--- config.mk ---
export PLATFORM = asap7
export DESIGN_NAME = multi_shift_reg
export DESIGN_NICKNAME = d
export VERILOG_FILES = /design/src/rtl/multi_shift_reg_pkg.sv /design/src/rtl/multi_shift_reg_shift_step.sv /design/src/rtl/multi_shift_reg.sv
export SDC_FILE = /design/constraint.sdc
export NUM_CORES = 1
export LEC_CHECK = 0
export BUFFER_PORTS_ARGS = -buffer_cell BUFx2_ASAP7_75t_R
export CELL_PAD_IN_SITES_DETAIL_PLACEMENT = 1
export CELL_PAD_IN_SITES_GLOBAL_PLACEMENT = 1
export CORE_MARGIN = 2.5
export CORE_UTILIZATION = 40
export CORNER = TC
export DETAILED_ROUTE_END_ITERATION = 8
export PLACE_DENSITY_LB_ADDON = 0.08
export SLEW_MARGIN = 15
export SYNTH_ARGS = -nofsm -noshare
export SYNTH_HDL_FRONTEND = slang
export SYNTH_SLANG_ARGS = --single-unit
export TNS_END_PERCENT = 100
--- constraint.sdc ---
# times in ps, capacitances in fF
create_clock -name i_clk -period 410 [get_ports i_clk]
set_input_delay 61.5 -clock i_clk [delete_from_list [all_inputs] [get_ports i_clk]]
set_output_delay 61.5 -clock i_clk [all_outputs]
set_load 3 [all_outputs]
--- src/rtl/multi_shift_reg_pkg.sv ---
// Shared encodings for the multi-bit shift register: shift modes and FSM states.
package multi_shift_reg_pkg;

  localparam int unsigned MODE_W = 2;

  localparam logic [MODE_W-1:0] MODE_LOGIC = 2'b00;
  localparam logic [MODE_W-1:0] MODE_ROT   = 2'b01;
  localparam logic [MODE_W-1:0] MODE_ARITH = 2'b10;

  localparam logic DIR_LEFT  = 1'b0;
  localparam logic DIR_RIGHT = 1'b1;

  typedef enum logic [1:0] {
    ST_IDLE  = 2'b00,
    ST_SHIFT = 2'b01,
    ST_DONE  = 2'b10
  } state_e;

endpackage

--- src/rtl/multi_shift_reg_shift_step.sv ---
// Combinational single-bit shift: computes the shifted word and the departing bit.
module shift_step
  import multi_shift_reg_pkg::*;
#(
  parameter int unsigned WIDTH = 16
) (
  input  logic [WIDTH-1:0]  data,
  input  logic              dir,
  input  logic [MODE_W-1:0] mode,
  input  logic              ser_in,
  output logic [WIDTH-1:0]  next_data,
  output logic              out_bit
);

  logic fill;

  always_comb begin
    fill      = ser_in;
    next_data = data;
    out_bit   = 1'b0;
    if (dir == DIR_LEFT) begin
      out_bit = data[WIDTH-1];
      case (mode)
        MODE_ROT:   fill = data[WIDTH-1];
        MODE_ARITH: fill = 1'b0;
        default:    fill = ser_in;
      endcase
      next_data = {data[WIDTH-2:0], fill};
    end else begin
      out_bit = data[0];
      case (mode)
        MODE_ROT:   fill = data[0];
        MODE_ARITH: fill = data[WIDTH-1];
        default:    fill = ser_in;
      endcase
      next_data = {fill, data[WIDTH-1:1]};
    end
  end

endmodule

--- src/rtl/multi_shift_reg.sv ---
// Loadable shift register that performs a programmable number of single-bit
// logical/rotate/arithmetic shifts, one per clock, under a small Moore FSM.
module multi_shift_reg
  import multi_shift_reg_pkg::*;
#(
  parameter int unsigned WIDTH = 16,
  parameter int unsigned CNT_W = 5
) (
  input  logic              i_clk,
  input  logic              i_rst_n,
  input  logic              i_load,
  input  logic [WIDTH-1:0]  i_data,
  input  logic              i_start,
  input  logic              i_dir,
  input  logic [1:0]        i_mode,
  input  logic [CNT_W-1:0]  i_amount,
  input  logic              i_ser_in,
  output logic [WIDTH-1:0]  o_out,
  output logic              o_ser_out,
  output logic              o_busy,
  output logic              o_done
);

  state_e              state_q, state_d;
  logic [WIDTH-1:0]    data_q, data_d;
  logic [CNT_W-1:0]    cnt_q, cnt_d;
  logic                dir_q, dir_d;
  logic [MODE_W-1:0]   mode_q, mode_d;
  logic                ser_q, ser_d;
  logic                busy_q, done_q;
  logic [WIDTH-1:0]    step_data;
  logic                step_bit;

  shift_step #(.WIDTH(WIDTH)) u_step (
    .data      (data_q),
    .dir       (dir_q),
    .mode      (mode_q),
    .ser_in    (i_ser_in),
    .next_data (step_data),
    .out_bit   (step_bit)
  );

  always_ff @(posedge i_clk or negedge i_rst_n) begin
    if (!i_rst_n) begin
      state_q <= ST_IDLE;
      data_q  <= '0;
      cnt_q   <= '0;
      dir_q   <= 1'b0;
      mode_q  <= '0;
      ser_q   <= 1'b0;
      busy_q  <= 1'b0;
      done_q  <= 1'b0;
    end else begin
      state_q <= state_d;
      data_q  <= data_d;
      cnt_q   <= cnt_d;
      dir_q   <= dir_d;
      mode_q  <= mode_d;
      ser_q   <= ser_d;
      // Status flags track the state register exactly, one flop each.
      busy_q  <= (state_d == ST_SHIFT);
      done_q  <= (state_d == ST_DONE);
    end
  end

  always_comb begin
    state_d = state_q;
    data_d  = data_q;
    cnt_d   = cnt_q;
    dir_d   = dir_q;
    mode_d  = mode_q;
    ser_d   = ser_q;
    case (state_q)
      ST_IDLE: begin
        if (i_load) begin
          data_d = i_data;
        end else if (i_start) begin
          if (i_amount == '0) begin
            state_d = ST_DONE;
          end else begin
            dir_d   = i_dir;
            mode_d  = i_mode;
            cnt_d   = i_amount;
            state_d = ST_SHIFT;
          end
        end
      end
      ST_SHIFT: begin
        data_d = step_data;
        ser_d  = step_bit;
        cnt_d  = cnt_q - CNT_W'(1);
        if (cnt_q == CNT_W'(1)) begin
          state_d = ST_DONE;
        end
      end
      ST_DONE: begin
        state_d = ST_IDLE;
      end
      default: begin
        state_d = ST_IDLE;
      end
    endcase
  end

  assign o_out     = data_q;
  assign o_ser_out = ser_q;
  assign o_busy    = busy_q;
  assign o_done    = done_q;

endmodule

==> impl_metrics.toml, run 1 <==
[setup_path]
crit_arrival_ps = 270
rrSetupSlack_ps = 109
critical_path_class = "flop to primary output"
path_depth = 3
cp_num_buf_inv = 3
end_kind = "primary output"
slowest_delay_ps = 69
reg2reg_depth = 5
cp_cell_sequence = "BUFx3 > INVx1 > BUFx2"
critPathCapture = "o_busy"
critPathRequiredTime_ps = 349
r2r-start = "o_busy"
crit_family = "buffers and inverters"
cpMaxStageDelayCell = "INVx1"
reg2reg_to = "o_out[0]"
worstSetupStartpoint = "o_busy"
crit_fanout = 20
startpoint_type = "flop"

[clock_network]
clk_latency_ps = 52
cts_tree = "done"
htree_levels = 1
postCtsSetupRepairBufs = 0
cts_buffer_depth = 2
root_buffer = "BUFx2"
cts_resized = 0
clk_pin_slew_ps = 46
hold_buffers = 0
clkSinkCount = 27
cts_made_buffers = 3

[timing]
timing.final.ws_setup_ps = 78.50
tightest_slew_ps = 133.7
period_minus_slack_ps = 331.5
setup_viol = 0
fin_tns_setup_ps = 0
clock.fmax_ghz = 3.017
hold_viol_final = 0
relSlewSlack_pct = 58.22
fin_skew_ps = 5.075
period_share_pct = 80.85
rsz0062_at_grt = "no"
drv_slew = 0

[route]
wl_m3_um = 314
wirelength_um = 662
drt-m2-wl_um = 241
firstDrtPassIters = 4
highest_layer = "M5"
vias = 2071
wl_m4_um = 71
wire_per_inst_um = 2.108
first_iter_violations = 119
ant_nets = 0
route.detailed.drc = 0
viasPerCell = 6.596

[synth]
yosysWarnings = 1
yosys-top-cells-area = "DFFASRHQNx1 40%, AO21x1 7.8%, OA211x2 6.3%, INVx1 4.8%, NAND2x1 4.4%"
yosysSeqAreaShare_pct = 39.80
syn_area_um2 = 25.72
syn_avg_cell_area_um2 = 0.1354
netlist_instances = 190
synth_top_cell_by_area = "DFFASRHQNx1"
synth_top_area_share_pct = 39.80
synth_seq_cells = 27
yosysUniqueCellTypes = 32

[final_layout]
fin_cells = 314
fin_util_pct = 52.50
drive_gt1_share_pct = 36.05
antenna_cells = 0
synthToLayoutAreaGrowth_pct = 22.51
num-nets-final = 288
multi_input_area_um2 = 13.06
register_area_um2 = 10.24
n_fill_cell = 454

[power_and_ir_drop]
power.leakage_uw = 0.01937
ir_worst_vdd_v = 0.002934
powerDensity_nw_per_um2 = 18290

[placement]
gp_congestion = 0.5440
dp_slack_ps = 118.5
dp_hpwl_um = 524.6
dp.cells = 310
io_buffers = 47

[grt]
first_global_vias = 2021
grt_first_pass_wirelength_mm = 1.039
grt_max_degree = 34
grt_use_total_pct = 4.770
grt_overflow = 0

[die]
core_um2 = 60.01
rows = 28
die_h_um = 13.02
start_util_pct = 42.86
die_width_um = 13.02
num_io_pins = 48
dieArea_um2 = 169.5

[outcome]
status = "finished, final reports clean"

[flow_run]
max-cap-violations = 0

[hold_path]
hp-class = "input port to async pin"
flip-flops by register name, summed over array words and instances, names as in the netlist:
name	cells
dir_q	1
o_out	16
mode_q	2
o_ser_out	1
o_done	1
cnt_q	5
o_busy	1
stage by stage:
stage               instance area [um2]  hold WS [ps]  total power [uW]
CTS                               31.51         19.27             580.4
global placement                  31.08         60.81             537.6
finish                            31.51         20.38             576.4
detailed placement                31.08         61.82             540.0
global route                      31.51         17.71             601.3
floorplan                         26.86         40.34             481.1
cell usage in the layout (no fill, tap or decap), types with 5 or more instances in the layout:
master,Yosys,routed
OA21x2,8,8
AND3x1,9,9
DFFASRHQNx1,27,27
NAND2x1,13,13
TIEHIx1,1,27
BUFx2,3,50
OA211x2,14,14
NOR2x1,11,11
AOI21x1,5,5
INVx1,28,28
AO21x1,23,23
AO221x1,6,6
AO22x1,5,5
logic make-up (layout without fill, tap and decap cells):
logic type,count (synthesis),count (layout),share of synthesized area (%)
AOI/OAI and AO/OA,73,73,33.16
buffers and inverters,41,83,9.240
DFF,27,27,39.80
other,1,27,0.1701
and+or+nand+nor,48,48,17.63
synthesized netlist by cell type:
| cell type | n |
|---|---|
| AO221x1 | 6 |
| AO22x1 | 5 |
| AND4x1 | 2 |
| AOI21x1 | 5 |
| INVx2 | 1 |
| AOI22x1 | 1 |
| OAI22x1 | 2 |
| AO21x1 | 23 |
| OA211x2 | 14 |
| OA21x2 | 8 |
| AO31x2 | 2 |
| AO22x2 | 4 |
| BUFx4f | 1 |
| BUFx3 | 7 |
| AND3x1 | 9 |
| AND5x1 | 1 |
| OA22x2 | 2 |
| DFFASRHQNx1 | 27 |
| AND2x2 | 4 |
| INVx1 | 28 |
| AOI211x1 | 1 |
| BUFx2 | 3 |
| BUFx6f | 1 |
| TIEHIx1 | 1 |
| NOR2x1 | 11 |
| NAND2x1 | 13 |
| AND5x2 | 1 |
| OR4x2 | 1 |
| OR4x1 | 1 |
| OR5x1 | 1 |
| OR2x2 | 2 |
| OR3x1 | 2 |
worst register-to-register path, delay by kind of cell (launching register included):
kind,cells,stage delay [ps]
buffers and inverters,2,105
DFF,1,64
AOI/OAI and AO/OA,2,60
and+or+nand+nor,1,52
layout make-up:
type | count | share of cell area (%)
clock buffers | 4 | 1.342
flip-flops and latches | 27 | 32.49
inverters | 29 | 4.072
tie cells | 27 | 3.748
well taps | 56 | 5.183
multi-input cells | 121 | 41.46
repair buffers | 50 | 11.71
metal layers:
| metal | vias up | global-route usage, % |
|---|---|---|
| M1 | 780 | - |
| M2 | 1135 | 10.03 |
| M3 | 127 | 9.429 |
| M4 | 29 | 2.050 |
| M5 | 0 | 1.675 |
| M6 | 0 | 0 |
| M7 | - | 0 |
power breakdown:
group | switching [uW] | internal (uW) | leakage (uW)
sequential | 35.6 | 139 | 0.00479
combinational | 178 | 183 | 0.0141
clock | 23.5 | 17.8 | 0.000512
how the worst min path moves through the flow:
stage | start | to | slack [ps] | cells past startpoint
after global routing | i_mode[0] | mode_q[0] | 18 | 2
after detailed placement | cnt_q[3] | cnt_q[3] | 62 | 1
final | i_rst_n | o_out[3] | 20 | 1
after global placement | cnt_q[3] | cnt_q[3] | 61 | 1
after floorplan | i_rst_n | cnt_q[0] | 40 | 0
after CTS | i_dir | dir_q | 19 | 2
Note: power is estimated with default switching activity, not from simulation.
==> inputs of run 2 (changes only) <==
--- a/config.mk
+++ b/config.mk
@@ -5,6 +5,7 @@
 export SDC_FILE = /design/constraint.sdc
 export NUM_CORES = 1
 export LEC_CHECK = 0
+export ABC_AREA = 1
 export BUFFER_PORTS_ARGS = -buffer_cell BUFx2_ASAP7_75t_R
 export CELL_PAD_IN_SITES_DETAIL_PLACEMENT = 1
 export CELL_PAD_IN_SITES_GLOBAL_PLACEMENT = 1
==> constraint.sdc (replaced) <==
# times in ps, capacitances in fF
create_clock -name i_clk -period 340 [get_ports i_clk]
set_input_delay 51 -clock i_clk [delete_from_list [all_inputs] [get_ports i_clk]]
set_output_delay 51 -clock i_clk [all_outputs]
set_load 3 [all_outputs]
==> run 2 against run 1 <==
  * Critical path depth grew 3
  * Synthesized cell count grew 21%
  * Sequential cell count is the same
  * Wire length grew 5.0%
  * Utilization shrank 3.0 points
  * Register-to-register slack lost 52 ps
  * Synthesized area grew 17%
  * Non-clock buffer count grew 4
  * Power grew 34%
  * Largest cell class unchanged
==> impl_metrics.toml, run 2 <==
[final_layout]
num-nets-final = 330
drive_gt1_share_pct = 24.33
fin_area_um2 = 35.79
synthToLayoutAreaGrowth_pct = 18.60
register_area_um2 = 10.24
mostFrequentLayoutCells = "51 x BUFx2, 44 x NAND2x1, 31 x INVx1"
n_fill_cell = 547
antenna_cells = 0
largest_register_ff_count = 16
multi_input_area_um2 = 16.53
final_common_cell = "BUFx2"
fin_cells = 362

[clock_network]
clk_latency_ps = 53
cts_tree = "done"
hold_buffers = 0
postCtsSetupRepairBufs = 0
htree_levels = 1
cts_buffer_depth = 2
cts_made_buffers = 3
cts_resized = 0
clk_pin_slew_ps = 48
clkSinkCount = 27
root_buffer = "BUFx2"

[route]
drt-m2-wl_um = 285
firstDrtPassIters = 2
ant_nets = 0
first_iter_violations = 40
wl_m4_um = 61
wirelength_um = 695
vias = 2143
route.detailed.drc = 0
viasPerCell = 5.920
wl_m3_um = 323
wire_per_inst_um = 1.920

[synth]
synth_top_area_share_pct = 33.91
synthArstFlopShare_pct = 100.0
synth_seq_cells = 27
synth_compound_area_share_pct = 26.52
yosys-top-cells-area = "DFFASRHQNx1 34%, NAND2x1 13%, AOI21x1 9.7%, AOI22x1 6.8%, AO21x1 6.1%"
synth_comb_area_leader = "simple AND/OR/NAND/NOR gates"
syn_avg_cell_area_um2 = 0.1312
synth_xor_area_share_pct = 1.063
synth_most_common_cell = "NAND2x1"
synth_simple_gate_area_share_pct = 27.15
yosysUniqueCellTypes = 26
syn_area_um2 = 30.18
synth_top_cell_by_area = "DFFASRHQNx1"
yosysSeqAreaShare_pct = 33.91
synth_fa_ha_area_share_pct = 0
netlist_instances = 230
ys.flop_type = "DFFASRHQNx1"
synth_common_cells = "44 x NAND2x1, 31 x INVx1, 27 x DFFASRHQNx1"
yosysWarnings = 1

[grt]
use_m3_pct = 8.821
grt_first_pass_wirelength_mm = 1.098
use_m4_pct = 2.083
first_global_vias = 2109
grt_max_degree = 28
grt_use_total_pct = 4.470
grt_overflow = 0
busiest_layer = "M2"
grt_use_m2_pct = 9.448

[placement]
dp_hpwl_um = 559.3
dp.cells = 358
io_buffers = 47
place_area_um2 = 35.50
gp_congestion = 0.5210

[die]
core_um2 = 72.32
die_width_um = 13.69
num_io_pins = 48
start_util_pct = 41.73
dieArea_um2 = 187.3
die_h_um = 13.69
rows = 31

[power_and_ir_drop]
total_power_uw = 769.5
power.leakage_uw = 0.02227
ir_worst_vdd_v = 0.003513
powerDensity_nw_per_um2 = 21500

[timing]
fin_tns_setup_ps = 0
clock.fmax_ghz = 3.536
period_share_pct = 83.18
whs_ps = 9.431
setup_viol = 0
fin_skew_ps = 5.588
period_minus_slack_ps = 282.8
relSlewSlack_pct = 56.20
tightest_slew_ps = 140.2
hold_viol_final = 0
drv_slew = 0
rsz0062_at_grt = "no"

[hold_path]
hp-class = "input port to async pin"

[setup_path]
critPathRequiredTime_ps = 378
reg2reg_to = "cnt_q[0]"
critPathCapture = "cnt_q[0]"
startpoint_type = "flop"
r2r-start = "o_done"
crit_arrival_ps = 321
crit_fanout = 10
reg2reg_depth = 6
end_kind = "flop"
rrSetupSlack_ps = 57
worstSetupStartpoint = "o_done"
critical_path_class = "flop to flop"

[outcome]
status = "finished, final reports clean"

[flow_run]
max-cap-violations = 0
run 2: worst max-delay path: stages, from the launching register on:
cell and delay, ps:
DFFASRHQNx1 106, NAND2x2 19, NOR2x2 16, OAI21x1 52, NAND2x2 43, NAND2x1 16
NAND2x1 13
run 2: layer usage:
metal / vias up / part of all wire (%)
M7: - / 0
M6: 0 / 0
M5: 0 / 3.6
M4: 31 / 8.8
M3: 85 / 46
M2: 1177 / 41
M1: 850 / -
run 2: area by class of cell:
cell class / instances / area share, %
multi-input combinational: 153 / 46.19
sequential: 27 / 28.59
timing repair buffer: 54 / 11.45
tap: 62 / 5.051
inverter: 35 / 4.603
tie: 27 / 3.299
clock buffer: 4 / 0.8147
run 2: how the worst min path moves through the flow:
stage	startpoint	end	slack, ps	cells after the start
final	i_rst_n	o_out[7]	9	1
after detailed placement	o_out[3]	o_out[3]	58	1
after global placement	o_out[11]	o_out[11]	58	1
after global routing	i_rst_n	o_out[8]	7	1
after CTS	i_data[3]	o_out[3]	10	3
after floorplan	i_rst_n	cnt_q[0]	30	0
run 2: cells by family (layout without fill, tap and decap cells):
logic type | count (synthesis) | count (layout)
simple gates | 81 | 81
compound gates | 70 | 70
buf+inv | 49 | 93
flops | 27 | 27
xor+xnor | 2 | 2
other cells | 1 | 27
run 2: power breakdown:
part	switching, uW	internal [uW]	total, uW	leakage [uW]
Clock	29.1	12.1	41.2	0.000273
Combinational	325	196	521	0.0172
Sequential	40.6	167	207	0.00475
Total	394	375	770	0.0223
run 2: through the flow:
stage,utilization (%),setup slack (ps)
global route,49.50,45.06
global placement,49.09,61.43
CTS,49.50,58.28
floorplan,-,116.3
detailed placement,49.09,58.57
finish,49.50,57.18
==> inputs of run 3 (changes only) <==
==> constraint.sdc (replaced) <==
# times in ps, capacitances in fF
create_clock -name i_clk -period 276 [get_ports i_clk]
set_input_delay 41.4 -clock i_clk [delete_from_list [all_inputs] [get_ports i_clk]]
set_output_delay 41.4 -clock i_clk [all_outputs]
set_load 3 [all_outputs]
==> run 3 against run 2 <==
  * Final area up 4.1%
  * Global-route usage about the same
  * Clock skew up 0.96 ps
==> impl_metrics.toml, run 3 (synthesized netlist as in run 2, its figures left out) <==
[clock_network]
clk_latency_ps = 54
cts_made_buffers = 3
htree_levels = 1
root_buffer = "BUFx2"
clkSinkCount = 27
clk_pin_slew_ps = 53
cts_tree = "done"
cts_buffer_depth = 2
cts_resized = 0

[die]
die_width_um = 13.69
dieArea_um2 = 187.3
start_util_pct = 41.73
core_um2 = 72.32
rows = 31
num_io_pins = 48
die_h_um = 13.69

[setup_path]
crit_family = "flip-flops"
reg2reg_depth = 6
cp_cell_sequence = "BUFx3 > INVx4 > BUFx2"
reg2reg_to = "o_out[10]"
slowest_delay_ps = 99
end_kind = "primary output"
cpMaxStageDelayCell = "DFFASRHQNx1"
rrSetupSlack_ps = 18
r2r-start = "o_done"
startpoint_type = "flop"
critical_path_class = "flop to primary output"
cp_num_buf_inv = 3
crit_arrival_ps = 221
crit_fanout = 6
critPathRequiredTime_ps = 235

[route]
route.detailed.drc = 0
first_iter_violations = 45
wire_per_inst_um = 1.789
ant_nets = 0
vias = 2201
firstDrtPassIters = 3
viasPerCell = 5.792
wirelength_um = 680

[power_and_ir_drop]
switching_share_pct = 51.14
p_seq_share_pct = 26.6
ir_worst_vdd_v = 0.005599
combPwrFrac_pct = 67.9
powerDensity_nw_per_um2 = 25650
power.leakage_uw = 0.02400
intPower_uw = 467.1
p_switching_uw = 488.8
pwr-share-clk_pct = 5.5

[final_layout]
num-nets-final = 348
synthToLayoutAreaGrowth_pct = 23.48
antenna_cells = 0
largest_register_ff_count = 16
n_fill_cell = 550
final_common_cell = "BUFx2"
multi_input_area_um2 = 16.53
register_area_um2 = 10.24
fin_area_um2 = 37.27
fin_cells = 380
mostFrequentLayoutCells = "66 x BUFx2, 44 x NAND2x1, 31 x INVx1"
drive_gt1_share_pct = 28.62

[timing]
relSlewSlack_pct = 60.77
setup_viol = 0
fin_tns_setup_ps = 0
hold_viol_final = 0
clock.fmax_ghz = 3.816
tightest_slew_ps = 125.5
fin_skew_ps = 6.549
period_share_pct = 94.96
drv_slew = 0
rsz0062_at_grt = "no"
timing.final.ws_setup_ps = 13.91
period_minus_slack_ps = 262.1

[grt]
grt_overflow = 0
first_global_vias = 2160
grt_use_total_pct = 4.436
grt_first_pass_wirelength_mm = 1.109
grt_max_degree = 28

[hold_path]
hp-class = "input port to flop"
min_from = "i_mode[0]"
hold_path_depth = 3
holdPathEnd = "mode_q[0]"

[placement]
dp.cells = 360
place_area_um2 = 35.79
dp_hpwl_um = 549.4
io_buffers = 47
gp_congestion = 0.5180
dp_slack_ps = 23.21

[outcome]
status = "finished, final reports clean"

[flow_run]
max-cap-violations = 0
run 3: tightest hold or removal path, stage by stage:
cell and delay, ps:
BUFx2 16, NOR3x1 13, NOR2x1 12
run 3: what timing repair did:
action / 4_1_cts / 5_1_grt
setup buffers: 0 / 0
hold buffers: 16 / 0
endpoints found under the setup margin: 0 / 0
hold endpoints to repair: 28 / 0
run 3: how the worst max path moves through the flow:
| stage | endpoint | slack, ps | cells past startpoint | from |
|---|---|---|---|---|
| after detailed placement | cnt_q[0] | 23 | 5 | o_done |
| final | o_done | 14 | 3 | o_done |
| after global routing | o_done | 4 | 3 | o_done |
| after global placement | cnt_q[0] | 24 | 5 | o_done |
| after CTS | o_done | 10 | 3 | o_done |
| after floorplan | o_out[3] | 52 | 5 | o_busy |
run 3: area by class of cell:
| class | instances | share of cell area [%] |
|---|---|---|
| tap | 62 | 4.851 |
| tie | 27 | 3.169 |
| inverter | 35 | 4.421 |
| clock buffer | 3 | 0.5869 |
| timing repair buffer | 72 | 14.91 |
| multi-input combinational | 153 | 44.37 |
| clock inverter | 1 | 0.2347 |
| sequential | 27 | 27.46 |
run 3: per-layer routing:
metal  wire length, um  up-vias  track usage [%]
M1                   -      886                -
M2                 289     1202            9.864
M3                 310       85            8.539
M4                  53       28            1.877
M5                  26        0            1.260
M6                   0        0                0
M7                   0        -                0
run 3: power by group through the flow:
stage | clock, uW | combinational (uW) | sequential (uW)
after CTS | 55.0 | 659 | 255
after global routing | 56.3 | 693 | 259
after floorplan | 0 | 570 | 252
final | 52.2 | 649 | 254
after detailed placement | 0 | 653 | 260
after global placement | 0 | 651 | 259
run 3: through the flow:
step | util (%) | total power [uW] | hold WS [ps]
2_1_floorplan | - | 821.1 | 20.24
3_3_place_gp | 49.50 | 909.5 | 57.64
3_5_place_dp | 49.50 | 913.1 | 58.04
4_1_cts | 51.53 | 969.3 | 1.756
5_1_grt | 51.53 | 1009 | 1.919
6_report | 51.53 | 955.9 | 3.802
